===== src/rtl/wb_arbiter_if.sv =====
// Bus bundle for the write-back arbiter: two MEM/WB lanes in, a single
// register-file write port and hazard-probe results out.
interface wb_arbiter_if #(
  parameter int DATA_W = 32
);
  logic              regwrite1;
  logic              regwrite2;
  logic              memtoreg1;
  logic              memtoreg2;
  logic [DATA_W-1:0] readdata1;
  logic [DATA_W-1:0] readdata2;
  logic [DATA_W-1:0] resultalu1;
  logic [DATA_W-1:0] resultalu2;
  logic [4:0]        rd1;
  logic [4:0]        rd2;
  logic [4:0]        query_rs;
  logic              rf_we;
  logic [4:0]        rf_waddr;
  logic [DATA_W-1:0] rf_wdata;
  logic              stall;
  logic              pending_hit;
  logic [DATA_W-1:0] pending_data;

  modport slave (
    input  regwrite1, regwrite2, memtoreg1, memtoreg2,
    input  readdata1, readdata2, resultalu1, resultalu2,
    input  rd1, rd2, query_rs,
    output rf_we, rf_waddr, rf_wdata, stall, pending_hit, pending_data
  );

  modport master (
    output regwrite1, regwrite2, memtoreg1, memtoreg2,
    output readdata1, readdata2, resultalu1, resultalu2,
    output rd1, rd2, query_rs,
    input  rf_we, rf_waddr, rf_wdata, stall, pending_hit, pending_data
  );
endinterface


===== src/rtl/wb_arbiter.sv =====
// Dual-lane write-back arbiter: merges two MEM/WB writes onto one register-file
// port through a 4-entry in-order deferred-write queue with forwarding probe.
module wb_arbiter (
  input  logic         clk,
  input  logic         reset,
  wb_arbiter_if.slave  bus
);
  localparam int DATA_W = 32;
  localparam int DEPTH  = 4;
  localparam int LIST_N = 8;

  logic [DATA_W-1:0] lane1_data_p0;
  logic [DATA_W-1:0] lane2_data_p0;
  logic              vld1_p0;
  logic              vld2_p0;

  logic [4:0]        lst_addr [LIST_N];
  logic [DATA_W-1:0] lst_data [LIST_N];
  logic [2:0]        lst_n;
  logic [2:0]        cnt_next;

  logic [4:0]        q_addr_p1 [DEPTH];
  logic [DATA_W-1:0] q_data_p1 [DEPTH];
  logic [2:0]        q_cnt_p1;
  logic              stall_p1;
  logic              rf_we_p1;
  logic [4:0]        rf_waddr_p1;
  logic [DATA_W-1:0] rf_wdata_p1;

  // Stage p0: lane select and keep decision; lane 2 wins a same-register pair
  always_comb begin
    lane1_data_p0 = bus.memtoreg1 ? bus.readdata1 : bus.resultalu1;
    lane2_data_p0 = bus.memtoreg2 ? bus.readdata2 : bus.resultalu2;
    vld2_p0 = !stall_p1 && bus.regwrite2 && (bus.rd2 != 5'd0);
    vld1_p0 = !stall_p1 && bus.regwrite1 && (bus.rd1 != 5'd0) &&
              !(vld2_p0 && (bus.rd1 == bus.rd2));
  end

  // Ordered list: stored entries oldest-first, then kept lane 1, then lane 2
  always_comb begin
    for (int i = 0; i < LIST_N; i++) begin
      lst_addr[i] = '0;
      lst_data[i] = '0;
    end
    for (int i = 0; i < DEPTH; i++) begin
      lst_addr[i] = q_addr_p1[i];
      lst_data[i] = q_data_p1[i];
    end
    lst_n = q_cnt_p1;
    if (vld1_p0) begin
      lst_addr[lst_n] = bus.rd1;
      lst_data[lst_n] = lane1_data_p0;
      lst_n = lst_n + 3'd1;
    end
    if (vld2_p0) begin
      lst_addr[lst_n] = bus.rd2;
      lst_data[lst_n] = lane2_data_p0;
      lst_n = lst_n + 3'd1;
    end
    cnt_next = (lst_n == 3'd0) ? 3'd0 : lst_n - 3'd1;
  end

  // Stage p1: head of list retires to the register file, remainder shifts down
  always_ff @(posedge clk) begin
    if (reset) begin
      q_cnt_p1    <= 3'd0;
      stall_p1    <= 1'b0;
      rf_we_p1    <= 1'b0;
      rf_waddr_p1 <= '0;
      rf_wdata_p1 <= '0;
    end else begin
      q_cnt_p1    <= cnt_next;
      stall_p1    <= (cnt_next >= 3'd3);
      rf_we_p1    <= (lst_n != 3'd0);
      rf_waddr_p1 <= (lst_n != 3'd0) ? lst_addr[0] : 5'd0;
      rf_wdata_p1 <= (lst_n != 3'd0) ? lst_data[0] : '0;
    end
  end

  // Entry payload needs no reset: slots at or above q_cnt_p1 are never read
  always_ff @(posedge clk) begin
    for (int i = 0; i < DEPTH; i++) begin
      q_addr_p1[i] <= lst_addr[i+1];
      q_data_p1[i] <= lst_data[i+1];
    end
  end

  // Probe walks oldest to youngest so the last match wins
  always_comb begin
    bus.pending_hit  = 1'b0;
    bus.pending_data = '0;
    for (int i = 0; i < DEPTH; i++) begin
      if ((3'(i) < q_cnt_p1) && (bus.query_rs != 5'd0) &&
          (q_addr_p1[i] == bus.query_rs)) begin
        bus.pending_hit  = 1'b1;
        bus.pending_data = q_data_p1[i];
      end
    end
  end

  assign bus.rf_we    = rf_we_p1;
  assign bus.rf_waddr = rf_waddr_p1;
  assign bus.rf_wdata = rf_wdata_p1;
  assign bus.stall    = stall_p1;
endmodule


===== src/flat_wrapper.sv =====
// flat-port wrapper written by rule: the top's interface ports become plain ports
module wb_arbiter_flat 
  (clk, reset, bus_regwrite1, bus_regwrite2, bus_memtoreg1, bus_memtoreg2, bus_readdata1, bus_readdata2, bus_resultalu1, bus_resultalu2, bus_rd1, bus_rd2, bus_query_rs, bus_rf_we, bus_rf_waddr, bus_rf_wdata, bus_stall, bus_pending_hit, bus_pending_data);
  wb_arbiter_if #(.DATA_W(32)) bus_i ();
  input  logic clk;
  input  logic reset;
  input wire logic [$bits(bus_i.regwrite1)-1:0] bus_regwrite1;
  input wire logic [$bits(bus_i.regwrite2)-1:0] bus_regwrite2;
  input wire logic [$bits(bus_i.memtoreg1)-1:0] bus_memtoreg1;
  input wire logic [$bits(bus_i.memtoreg2)-1:0] bus_memtoreg2;
  input wire logic [$bits(bus_i.readdata1)-1:0] bus_readdata1;
  input wire logic [$bits(bus_i.readdata2)-1:0] bus_readdata2;
  input wire logic [$bits(bus_i.resultalu1)-1:0] bus_resultalu1;
  input wire logic [$bits(bus_i.resultalu2)-1:0] bus_resultalu2;
  input wire logic [$bits(bus_i.rd1)-1:0] bus_rd1;
  input wire logic [$bits(bus_i.rd2)-1:0] bus_rd2;
  input wire logic [$bits(bus_i.query_rs)-1:0] bus_query_rs;
  output wire logic [$bits(bus_i.rf_we)-1:0] bus_rf_we;
  output wire logic [$bits(bus_i.rf_waddr)-1:0] bus_rf_waddr;
  output wire logic [$bits(bus_i.rf_wdata)-1:0] bus_rf_wdata;
  output wire logic [$bits(bus_i.stall)-1:0] bus_stall;
  output wire logic [$bits(bus_i.pending_hit)-1:0] bus_pending_hit;
  output wire logic [$bits(bus_i.pending_data)-1:0] bus_pending_data;
  assign bus_i.regwrite1 = bus_regwrite1;
  assign bus_i.regwrite2 = bus_regwrite2;
  assign bus_i.memtoreg1 = bus_memtoreg1;
  assign bus_i.memtoreg2 = bus_memtoreg2;
  assign bus_i.readdata1 = bus_readdata1;
  assign bus_i.readdata2 = bus_readdata2;
  assign bus_i.resultalu1 = bus_resultalu1;
  assign bus_i.resultalu2 = bus_resultalu2;
  assign bus_i.rd1 = bus_rd1;
  assign bus_i.rd2 = bus_rd2;
  assign bus_i.query_rs = bus_query_rs;
  assign bus_rf_we = bus_i.rf_we;
  assign bus_rf_waddr = bus_i.rf_waddr;
  assign bus_rf_wdata = bus_i.rf_wdata;
  assign bus_stall = bus_i.stall;
  assign bus_pending_hit = bus_i.pending_hit;
  assign bus_pending_data = bus_i.pending_data;
  wb_arbiter u_core (.clk(clk), .reset(reset), .bus(bus_i));
endmodule

===== config.mk =====
export PLATFORM = asap7
export DESIGN_NAME = wb_arbiter_flat
export DESIGN_NICKNAME = d
export VERILOG_FILES = /design/src/rtl/wb_arbiter_if.sv /design/src/rtl/wb_arbiter.sv /design/src/flat_wrapper.sv
export SDC_FILE = /design/constraint.sdc
export NUM_CORES = 1
export LEC_CHECK = 0
export BUFFER_PORTS_ARGS = -buffer_cell BUFx2_ASAP7_75t_R
export CORE_ASPECT_RATIO = 1.1
export CORE_MARGIN = 1
export CORE_UTILIZATION = 52
export CORNER = BC
export DETAILED_ROUTE_END_ITERATION = 12
export PLACE_DENSITY_LB_ADDON = 0.1
export SLEW_MARGIN = 10
export SYNTH_ARGS = -nofsm -noshare
export SYNTH_HDL_FRONTEND = slang
export SYNTH_SLANG_ARGS = --single-unit

===== constraint.sdc =====
# times in ps, capacitances in fF
create_clock -name clk -period 216 [get_ports clk]
set_input_delay 21.6 -clock clk [delete_from_list [all_inputs] [get_ports clk]]
set_output_delay 21.6 -clock clk [all_outputs]
set_load 3 [all_outputs]

==> results of run 1 <==
==> final timing paths <==
kind | start | to | slack (ps) | cells after the start
setup / recovery | u_core.q_addr_p1[2][0] | bus_pending_data[31] | -100 | 7
hold / removal | bus_readdata2[26] | u_core.q_data_p1[3][26] | 2 | 4
setup reg to reg | u_core.bus.stall | u_core.q_data_p1[1][20] | -16 | 9
hold reg to reg | u_core.q_data_p1[1][6] | u_core.q_data_p1[0][6] | 53 | 3
==> cell type report <==
class / count / area, um2
multi-input combinational: 1029 / 108
fill: 1697 / 102
sequential: 190 / 55.4
timing repair buffer: 523 / 49.7
clock buffer: 23 / 5.03
tap: 140 / 4.08
inverter: 48 / 2.13
clock inverter: 8 / 0.962
==> per-layer routing <==
metal,wire [um],up-vias,GRT usage [%]
M1,-,5674,-
M7,0,-,0
M3,2820,1358,31.9
M4,772,167,4.01
M5,175,0,3.74
M2,1840,8305,35.2
M6,0,0,0
==> registers in the layout, summed over array words and instances, names as in the netlist <==
signal,cells
u_core.bus.rf_wdata,32
u_core.bus.stall,1
u_core.q_addr_p1,20
u_core.bus.rf_waddr,5
u_core.q_data_p1,128
u_core.bus.rf_we,1
u_core.q_cnt_p1,3
==> stage by stage <==
step | total power (uW) | hold WS (ps) | setup WS [ps]
after detailed placement | 3000 | 44.7 | -27.6
after global routing | 4460 | 0.0272 | -105
after floorplan | 2700 | 24.2 | -4.16
final | 4380 | 1.92 | -100
after CTS | 4270 | 0.0995 | -89.2
after global placement | 3000 | 44.2 | -27.9
==> report_power, final <==
| part | internal [uW] | switching, uW |
|---|---|---|
| clock | 681 | 548 |
| sequential | 1570 | 92.2 |
| combinational | 826 | 664 |
| total | 3080 | 1300 |
==> Yosys cell counts, drive strengths merged <==
cell	n	area, um2
OA21	259	26.4
DFFHQN	190	55.4
AO21	177	16.2
NAND2	160	14.1
BUF	122	11.7
AND2	108	9.45
AND3	78	6.94
INV	48	2.10
OR3	44	3.85
OA211	40	4.67
AO22	37	4.86
OR2	33	2.89
AOI22	32	4.67
XOR2	17	2.73
XNOR2	13	2.10
NOR2	5	0.554
AND4	4	0.408
AND5	3	0.700
AO211	3	0.700
OR5	3	0.365
AOI21	2	0.233
NAND3	2	0.321
AO221	1	0.146
AO32	1	0.117
AOI211	1	0.175
AOI221	1	0.204
NOR3	1	0.160
OR4	1	0.102
==> kinds of logic (layout without fill, tap and decap cells) <==
family,Yosys count,count (layout),synth area share [%]
AO/OA/AOI/OAI,554,557,33.9
XOR/XNOR,30,30,2.80
buffers and inverters,170,602,8.01
flip-flops,190,190,32.2
AND/OR/NAND/NOR,442,442,23.1
==> worst min-delay path, stage by stage <==
cell    delay (ps)
BUFx2           10
AND2x2          12
AO21x1          19
AO22x2          18
==> repair_timing <==
| item | 4_1_cts | 5_1_grt |
|---|---|---|
| hold buffers | 84 | 0 |
| endpoints found under the setup margin | 164 | 217 |
| setup buffers | 14 | 21 |
| resized for setup | 89 | 139 |
| cloned | 16 | 25 |
| endpoints found under the hold margin | 60 | 0 |
| pin swaps | 41 | 38 |
==> results by group, run 1 <==
Floorplanning
  • IO Count: 221
  • FP Rows: 70
  • Core ar.: 327 um2
  • Width of the die: 19.4 um
  • Die area: 408 um2
  • Starting Density: 52.8%
  • Die height: 21.1 um

Critical path
  • Crit Path Class: flip-flop to primary output
  • Crit path capture type: primary output
  • Worst endpoint data arrival time: 295 ps
  • Critical Path Start Type: flip-flop
  • CP peak stage delay: 44 ps
  • Top delay family on crit path: compound AO/OA/AOI/OAI gates
  • Bufs and invs on worst path: 2
  • Cells along the critical path: XNOR2x2 > AO21x1 > OR4x2 > BUFx6f > OA21x2 > AOI22x1 > BUFx3
  • Worst path slowest cell: DFFHQNx1
  • Critical path fanouts, max: 23
  • WP data required: 194 ps

Yosys
  • Cells after Synth: 1386
  • Mapped Area: 172 um2
  • Post-Syn Nets: 1535
  • Synthesis warning total: 1
  • Yosys reg bits: 190
  • Sequential area share after synthesis: 32.2%
  • Post-synth cell types: 39
  • Avg Cell Area, Syn: 0.124 um2

Routing
  • Antenna-violating nets left: 0
  • Drt total wl: 5.61 mm
  • First-pass DRT Iterations: 6
  • # DRC: 0
  • Vias post-DR: 15.5k
  • Routed vias/inst: 7.91
  • DRT iter0 DRCs: 193
  • DR WL/cell: 2.86 um

STA
  • Final Max Tran Viols: 0
  • Setup violators final: 203
  • Clock Skews: 5.02 ps
  • Fmax: 3.16 GHz
  • Rel. slew slack: 75.5%
  • RSZ-0062 raised after global routing: yes
  • Crit path setup slack, layout: -100 ps
  • Least-Margin Pin Slew: 78.3 ps
  • Fin. Hold Viols: 0
  • Fin crit share: 147%
  • TNS Setup: -4331 ps
  • Final min period: 316 ps

Power
  • Leakage: 0.177 uW
  • Maximum vdd drop: 6870 uV
  • Pwr/cell area: 19500 nW/um2

Place
  • Dpl cells: 1779
  • PortBufs: 220
  • Dpl cell area: 198 um2
  • HPWL after DPL: 3.51 mm
  • Gpl congestion: 0.619

Global routing
  • Global route total overflow: 0
  • Vias in the first global route: 13.9k
  • First-pass GRT wire length: 7.78 mm
  • GRT Total Usage: 15.4%
  • Pin count of the biggest net entering global routing: 33

Clock tree
  • Clk slew on worst S/H paths: 17 ps
  • Deepest clock path buffer count: 2
  • Worst-Skew Late Latency: 66 ps
  • CTS tree: done
  • CTS buffer count: 17
  • H-tree depth: 4
  • Clk sink count: 190
  • Root Buffer: BUFx4

Layout
  • Layout area overhead: 30.6%
  • Most common cell after layout, fill and taps aside: BUFx2
  • Final nets: 1958
  • Cell Count, Final, Fillers Out: 1961
  • Post-layout util: 68.9%
  • Ant. Diodes: 0
  • Most frequent cells in the layout: 275 x BUFx2, 259 x OA21x2, 189 x DFFHQNx1
  • Cell area after layout: 225 um2
  • Share of layout cells above drive strength 1: 63.4%

Run
  • Max cap viols: 0

Run status
  • Status: finished, violations left
  • Failing checks: negative setup slack

Hold path
  • Min-delay worst type: input pin to flip-flop
Power figures use the tool's default switching activity.
==> run 2, diff against run 1 <==
CORE_UTILIZATION = 40   (was 52)
==> run 2 against run 1 <==
  * The flow still finishes with violations (negative setup slack)
  * Fmax increased by 4.2%
  * Critical path type unchanged
  * Die area increased by 27%
  * Design area increased by 4.1%
==> results by group, run 2 (synthesized netlist as in run 1, its figures left out) <==
Global routing
  • Global route total overflow: 0 (unchanged)
  • Pin count of the biggest net entering global routing: 21 (-36%)
  • First-pass GRT wire length: 8.53 mm (+9.7%)
  • Vias in the first global route: 14.0k (+1.3%)
  • GRT Total Usage: 13.7% (-1.8 points)

Floorplanning
  • Die area: 518 um2 (+27%)
  • Width of the die: 21.8 um (+13%)
  • IO Count: 221 (unchanged)
  • Starting Density: 40.5% (-12 points)
  • FP Rows: 80 (+14%)
  • Die height: 23.8 um (+13%)
  • Core ar.: 426 um2 (+30%)

Routing
  • DR WL/cell: 3.04 um (+6.4%)
  • Routed vias/inst: 7.82 (-1.1%)
  • # DRC: 0 (unchanged)
  • Drt total wl: 6.09 mm (+8.6%)
  • DRT iter0 DRCs: 193 (unchanged)
  • Antenna-violating nets left: 0 (unchanged)
  • Vias post-DR: 15.7k (+0.99%)
  • First-pass DRT Iterations: 4 (-2)

Clock tree
  • CTS buffer count: 17 (unchanged)
  • Root Buffer: BUFx8
  • Clk slew on worst S/H paths: 14 ps (-3 ps)
  • CTS tree: done
  • Clk sink count: 190 (unchanged)
  • Deepest clock path buffer count: 2 (unchanged)
  • H-tree depth: 4 (unchanged)
  • Worst-Skew Late Latency: 63 ps (-3 ps)

Critical path
  • Crit Path Class: flip-flop to primary output
  • Worst Reg-to-Reg Cells: 12 (+3)
  • WP data required: 194 ps (about the same)
  • Critical Path Start Type: flip-flop
  • Crit path capture type: primary output
  • Worst endpoint data arrival time: 282 ps (-13 ps)
  • Critical path fanouts, max: 8 (-65%)
  • Worst r2r src: u_core.bus.stall
  • Reg2reg end: u_core.q_addr_p1[3][2]
  • R2R Setup Slk: -36 ps (-19 ps)

Hold path
  • Min-delay worst type: input pin to flip-flop
  • Worst Hold Launch: bus_resultalu2[0]
  • Worst min-delay path endpoint: u_core.q_data_p1[3][0]
  • Hold Path Depth: 3 (-1)

STA
  • Final min period: 304 ps (-12.7 ps)
  • Crit path setup slack, layout: -87.8 ps (+12.7 ps)
  • Least-Margin Pin Slew: 71.2 ps (-7.08 ps)
  • Rel. slew slack: 77.7% (+2.2 points)
  • Setup violators final: 220 (+8.4%)
  • Fin. Hold Viols: 0 (unchanged)
  • Fin crit share: 141% (-5.9 points)
  • Clock Skews: 5.93 ps (+0.903 ps)
  • TNS Setup: -7559 ps (-3228 ps)
  • Fmax: 3.29 GHz (+4.2%)
  • RSZ-0062 raised after global routing: yes
  • Final Max Tran Viols: 0 (unchanged)

Run status
  • Status: finished, violations left
  • Failing checks: negative setup slack

Place
  • PortBufs: 220 (unchanged)
  • HPWL after DPL: 3.70 mm (+5.3%)
  • Gpl congestion: 0.570 (-7.8%)

Layout
  • Final-layout fill cell count: 2228 (+31%)
  • Final nets: 1978 (+1.0%)
  • Most frequent cells in the layout: 271 x BUFx2, 259 x OA21x2, 187 x DFFHQNx1
  • Layout area overhead: 35.9%
  • Ant. Diodes: 0 (unchanged)
  • Most common cell after layout, fill and taps aside: BUFx2
  • Reg with most FFs: u_core.q_data_p1
  • Share of layout cells above drive strength 1: 65.7% (+2.4 points)
  • Largest register FFs: 128 (unchanged)

Power
  • Leakage: 0.191 uW (+7.7%)
  • Pwr/cell area: 20500 nW/um2 (+5.4%)
  • Maximum vdd drop: 9130 uV (+33%)
  • Power Total: 4810 uW (+9.6%)

Run
  • Max cap viols: 0 (unchanged)
run 2: worst max-delay path by stage:
stage | from | to | slack, ps | cells past startpoint
after floorplan | bus_rd2[1] | u_core.q_data_p1[0][11] | -4 | 10
after global placement | bus_rd2[3] | u_core.bus.rf_wdata[18] | -26 | 9
after detailed placement | bus_rd2[1] | u_core.bus.rf_wdata[14] | -28 | 9
after CTS | u_core.q_addr_p1[1][4] | bus_pending_data[19] | -93 | 8
after global routing | u_core.q_addr_p1[1][2] | bus_pending_data[19] | -94 | 8
final | u_core.q_addr_p1[1][0] | bus_pending_data[0] | -88 | 9
run 2: cell type report:
class                      instances  area (um2)  area share [%]
multi-input combinational       1027         109            46.5
sequential                       190        55.4            23.7
timing repair buffer             545        54.7            23.4
clock buffer                      25        7.26            3.10
tap                              160        4.67            1.99
inverter                          48        2.14           0.916
clock inverter                     7        1.09           0.467
run 2: per-layer routing:
metal / GRT usage (%) / wire, um / share of wire (%)
M6: 0 / 3 / 0.049
M4: 2.97 / 604 / 9.9
M5: 3.24 / 190 / 3.1
M3: 29.3 / 3060 / 50
M7: 0 / 0 / 0
M2: 30.6 / 2240 / 37
run 2: worst max-delay path: stages, from the launching register on:
cell	delay (ps)
DFFHQNx1	40
XOR2x2	27
AND5x2	32
BUFx6f	16
NAND2x2	15
BUFx6f	20
AO21x1	17
OR2x2	17
AOI22x1	13
BUFx3	19
run 2: per-stage QoR:
step           setup WS [ps]  hold WS (ps)  util [%]  instance area, um2  cells
3_5_place_dp           -28.2          46.0      46.4                 197   1786
4_1_cts                -92.7        0.0334      53.6                 228   1983
3_3_place_gp           -26.1          45.7      46.4                 197   1786
2_1_floorplan          -4.16          24.2         -                 174   1386
5_1_grt                -93.8         0.314      55.0                 234   2002
6_report               -87.8          1.07      55.0                 234   2002
run 2: power by group:
part	leakage (uW)	switching (uW)	total, uW	internal [uW]
Combinational	0.152	675	1540	862
Clock	0.00781	608	1600	989
Sequential	0.0312	95.1	1670	1580
Total	0.191	1380	4810	3430
run 2: what timing repair did:
item                                   in CTS  in global routing
resized for setup                         248                 88
setup buffers                              38                 19
setup endpoints to repair                 217                220
hold buffers                               78                  0
pin swaps                                  74                 57
endpoints found under the hold margin      55                  0
gates cloned                               51                  7
==> run 3, diff against run 2 <==
clock period = 370 ps   (was 216 ps; I/O delays follow)
==> run 3 against run 2 <==
  * The run now ends clean
  * Critical path depth stayed put
  * Critical endpoint is now bus_pending_data[24]
  * Sequential cell count stayed put
  * Largest cell class unchanged
  * Count of clock-buffer cells in the layout is 3 higher
  * Total power is 46% lower
  * Global-route usage is 1.5 points lower
  * Combinational power is 54% lower
  * Largest power group unchanged
  * Design area is 17% lower
  * Hold slack better by 7.4 ps
==> results by group, run 3 (synthesized netlist as in run 1, its figures left out) <==
Run status
  • Status: finished clean

STA
  • Final min period: 354 ps
  • Least-Margin Pin Slew: 127 ps (+55.6 ps)
  • Final Max Tran Viols: 0 (unchanged)
  • Fmax: 2.82 GHz
  • TNS Setup: 0 ps (+7559 ps)
  • Setup violators final: 0 (-100%)
  • Rel. slew slack: 60.4% (-17 points)
  • Clock Skews: 5.17 ps (-0.755 ps)
  • Fin crit share: 95.8%
  • Fin. Hold Viols: 0 (unchanged)
  • RSZ-0062 raised after global routing: no

Critical path
  • Critical path fanouts, max: 32 (+24)
  • Crit path capture type: primary output
  • Critical Path Start Type: flip-flop
  • Worst endpoint data arrival time: 317 ps (+35 ps)
  • WP data required: 333 ps (+139 ps)
  • Crit Path Class: flip-flop to primary output

Clock tree
  • Clk sink count: 190 (unchanged)
  • H-tree depth: 4 (unchanged)
  • Setup Buffers After CTS: 0 (-100%)
  • Root Buffer: BUFx8
  • CTS buffer count: 17 (unchanged)
  • Deepest clock path buffer count: 2 (unchanged)
  • CTS tree: done
  • Worst-Skew Late Latency: 62 ps (about the same)
  • Clk slew on worst S/H paths: 13 ps (about the same)

Routing
  • Drt total wl: 5.29 mm (-13%)
  • DR WL/cell: 3.06 um (+0.44%)
  • Highest Signal Layer: M5
  • # DRC: 0 (unchanged)
  • M3 Wirelength: 2.62 mm (-14%)
  • M4 WL: 447 um (-26%)
  • Vias post-DR: 13.8k (-12%)
  • First-pass DRT Iterations: 4 (unchanged)
  • Routed length on M2: 2.08 mm (-6.9%)
  • Routed vias/inst: 7.97 (+1.9%)
  • DRT iter0 DRCs: 250 (+30%)
  • Antenna-violating nets left: 0 (unchanged)

Power
  • Leakage: 0.140 uW (-27%)
  • Pwr/cell area: 13400 nW/um2 (-35%)
  • Maximum vdd drop: 5960 uV (-35%)

Layout
  • Share of layout cells above drive strength 1: 53.6% (-12 points)
  • Cell area after layout: 195 um2 (-17%)
  • Ant. Diodes: 0 (unchanged)
  • Most frequent cells in the layout: 259 x OA21x2, 233 x BUFx2, 188 x DFFHQNx1
  • Reg with most FFs: u_core.q_data_p1
  • Final nets: 1707 (-14%)
  • Largest register FFs: 128 (unchanged)
  • Final-layout fill cell count: 2322 (+4.2%)
  • Layout area overhead: 13.1%
  • Most common cell after layout, fill and taps aside: OA21x2

Place
  • PortBufs: 220 (unchanged)
  • HPWL after DPL: 3.39 mm (-8.3%)
  • Gpl congestion: 0.554 (-2.8%)
  • Dpl cell area: 186 um2 (-5.8%)

Run
  • Max cap viols: 0 (unchanged)

Hold path
  • Min-delay worst type: input pin to flip-flop

Global routing
  • Vias in the first global route: 12.7k (-9.6%)
  • Global route total overflow: 0 (unchanged)
  • GRT Total Usage: 12.2% (-1.5 points)
  • First-pass GRT wire length: 7.73 mm (-9.4%)
  • Pin count of the biggest net entering global routing: 57 (+170%)

Floorplanning
  • Core ar.: 426 um2 (unchanged)
  • Starting Density: 40.5% (unchanged)
  • FP Rows: 80 (unchanged)
  • Die height: 23.8 um (unchanged)
  • Die area: 518 um2 (unchanged)
  • IO Count: 221 (unchanged)
  • Width of the die: 21.8 um (unchanged)
run 3: cell count changes in the layout (fill, tap and decap cells not counted), moves of 20 or more:
cell | previous run | this run
NAND2x1 | 91 | 158
BUFx3 | 130 | 33
AO22x1 | 17 | 37
AO22x2 | 20 | 0
BUFx6f | 115 | 11
BUFx12f | 23 | 0
NAND2x2 | 69 | 2
BUFx2 | 271 | 233
run 3: metal layers:
layer / up-vias / global-route usage, %
M7: - / 0
M6: 0 / 0
M5: 0 / 2.57
M4: 136 / 3.04
M3: 838 / 25.8
M2: 7657 / 27.7
M1: 5166 / -
run 3: through the flow:
step	total power, uW	hold slack, ps	cells	utilization (%)	setup WS [ps]
6_report	2610	8.52	1731	45.8	15.6
5_1_grt	2670	7.47	1731	45.8	3.74
4_1_cts	2610	5.92	1731	45.8	1.09
3_5_place_dp	1690	56.9	1688	43.7	51.9
3_3_place_gp	1690	56.6	1688	43.7	53.7
2_1_floorplan	1570	39.6	1386	-	118
run 3: where the power goes:
group / switching (uW) / leakage (uW) / internal, uW
combinational: 341 / 0.101 / 362
sequential: 52.1 / 0.0311 / 920
clock: 340 / 0.00788 / 595
run 3: final timing paths:
path / start / to / slack (ps) / cells after the start
worst min register to register: u_core.q_data_p1[1][4] / u_core.q_data_p1[0][4] / 54 / 3
worst max-delay path: u_core.q_cnt_p1[2] / bus_pending_data[24] / 16 / 9
worst max register to register: u_core.bus.stall / u_core.bus.rf_waddr[4] / 88 / 8
worst min-delay path: bus_rd1[0] / u_core.q_addr_p1[3][0] / 9 / 3
run 3: what timing repair did:
action                     CTS  global route
hold endpoints to repair     6             0
resized for setup            0             3
setup endpoints to repair    0            32
hold buffers                11             0
run 3: area by class of cell:
class                   count  area, um2  area share, %
multi-input cells        1026        103           53.0
flip-flops and latches    190       55.4           28.4
repair buffers            275       21.3           10.9
clock buffers              28       7.70           3.95
well taps                 160       4.67           2.39
inverters                  48       2.10           1.08
clock inverters             4      0.335          0.172
run 3: worst max-delay path, cell delays in order, from the launching register on:
cell and delay [ps]:
DFFHQNx2 52, BUFx3 24, AND3x1 28, NOR2x1 11, AO32x1 26, NAND2x1 9
BUFx3 33, OR2x2 28, AOI22x1 8, BUFx2 19
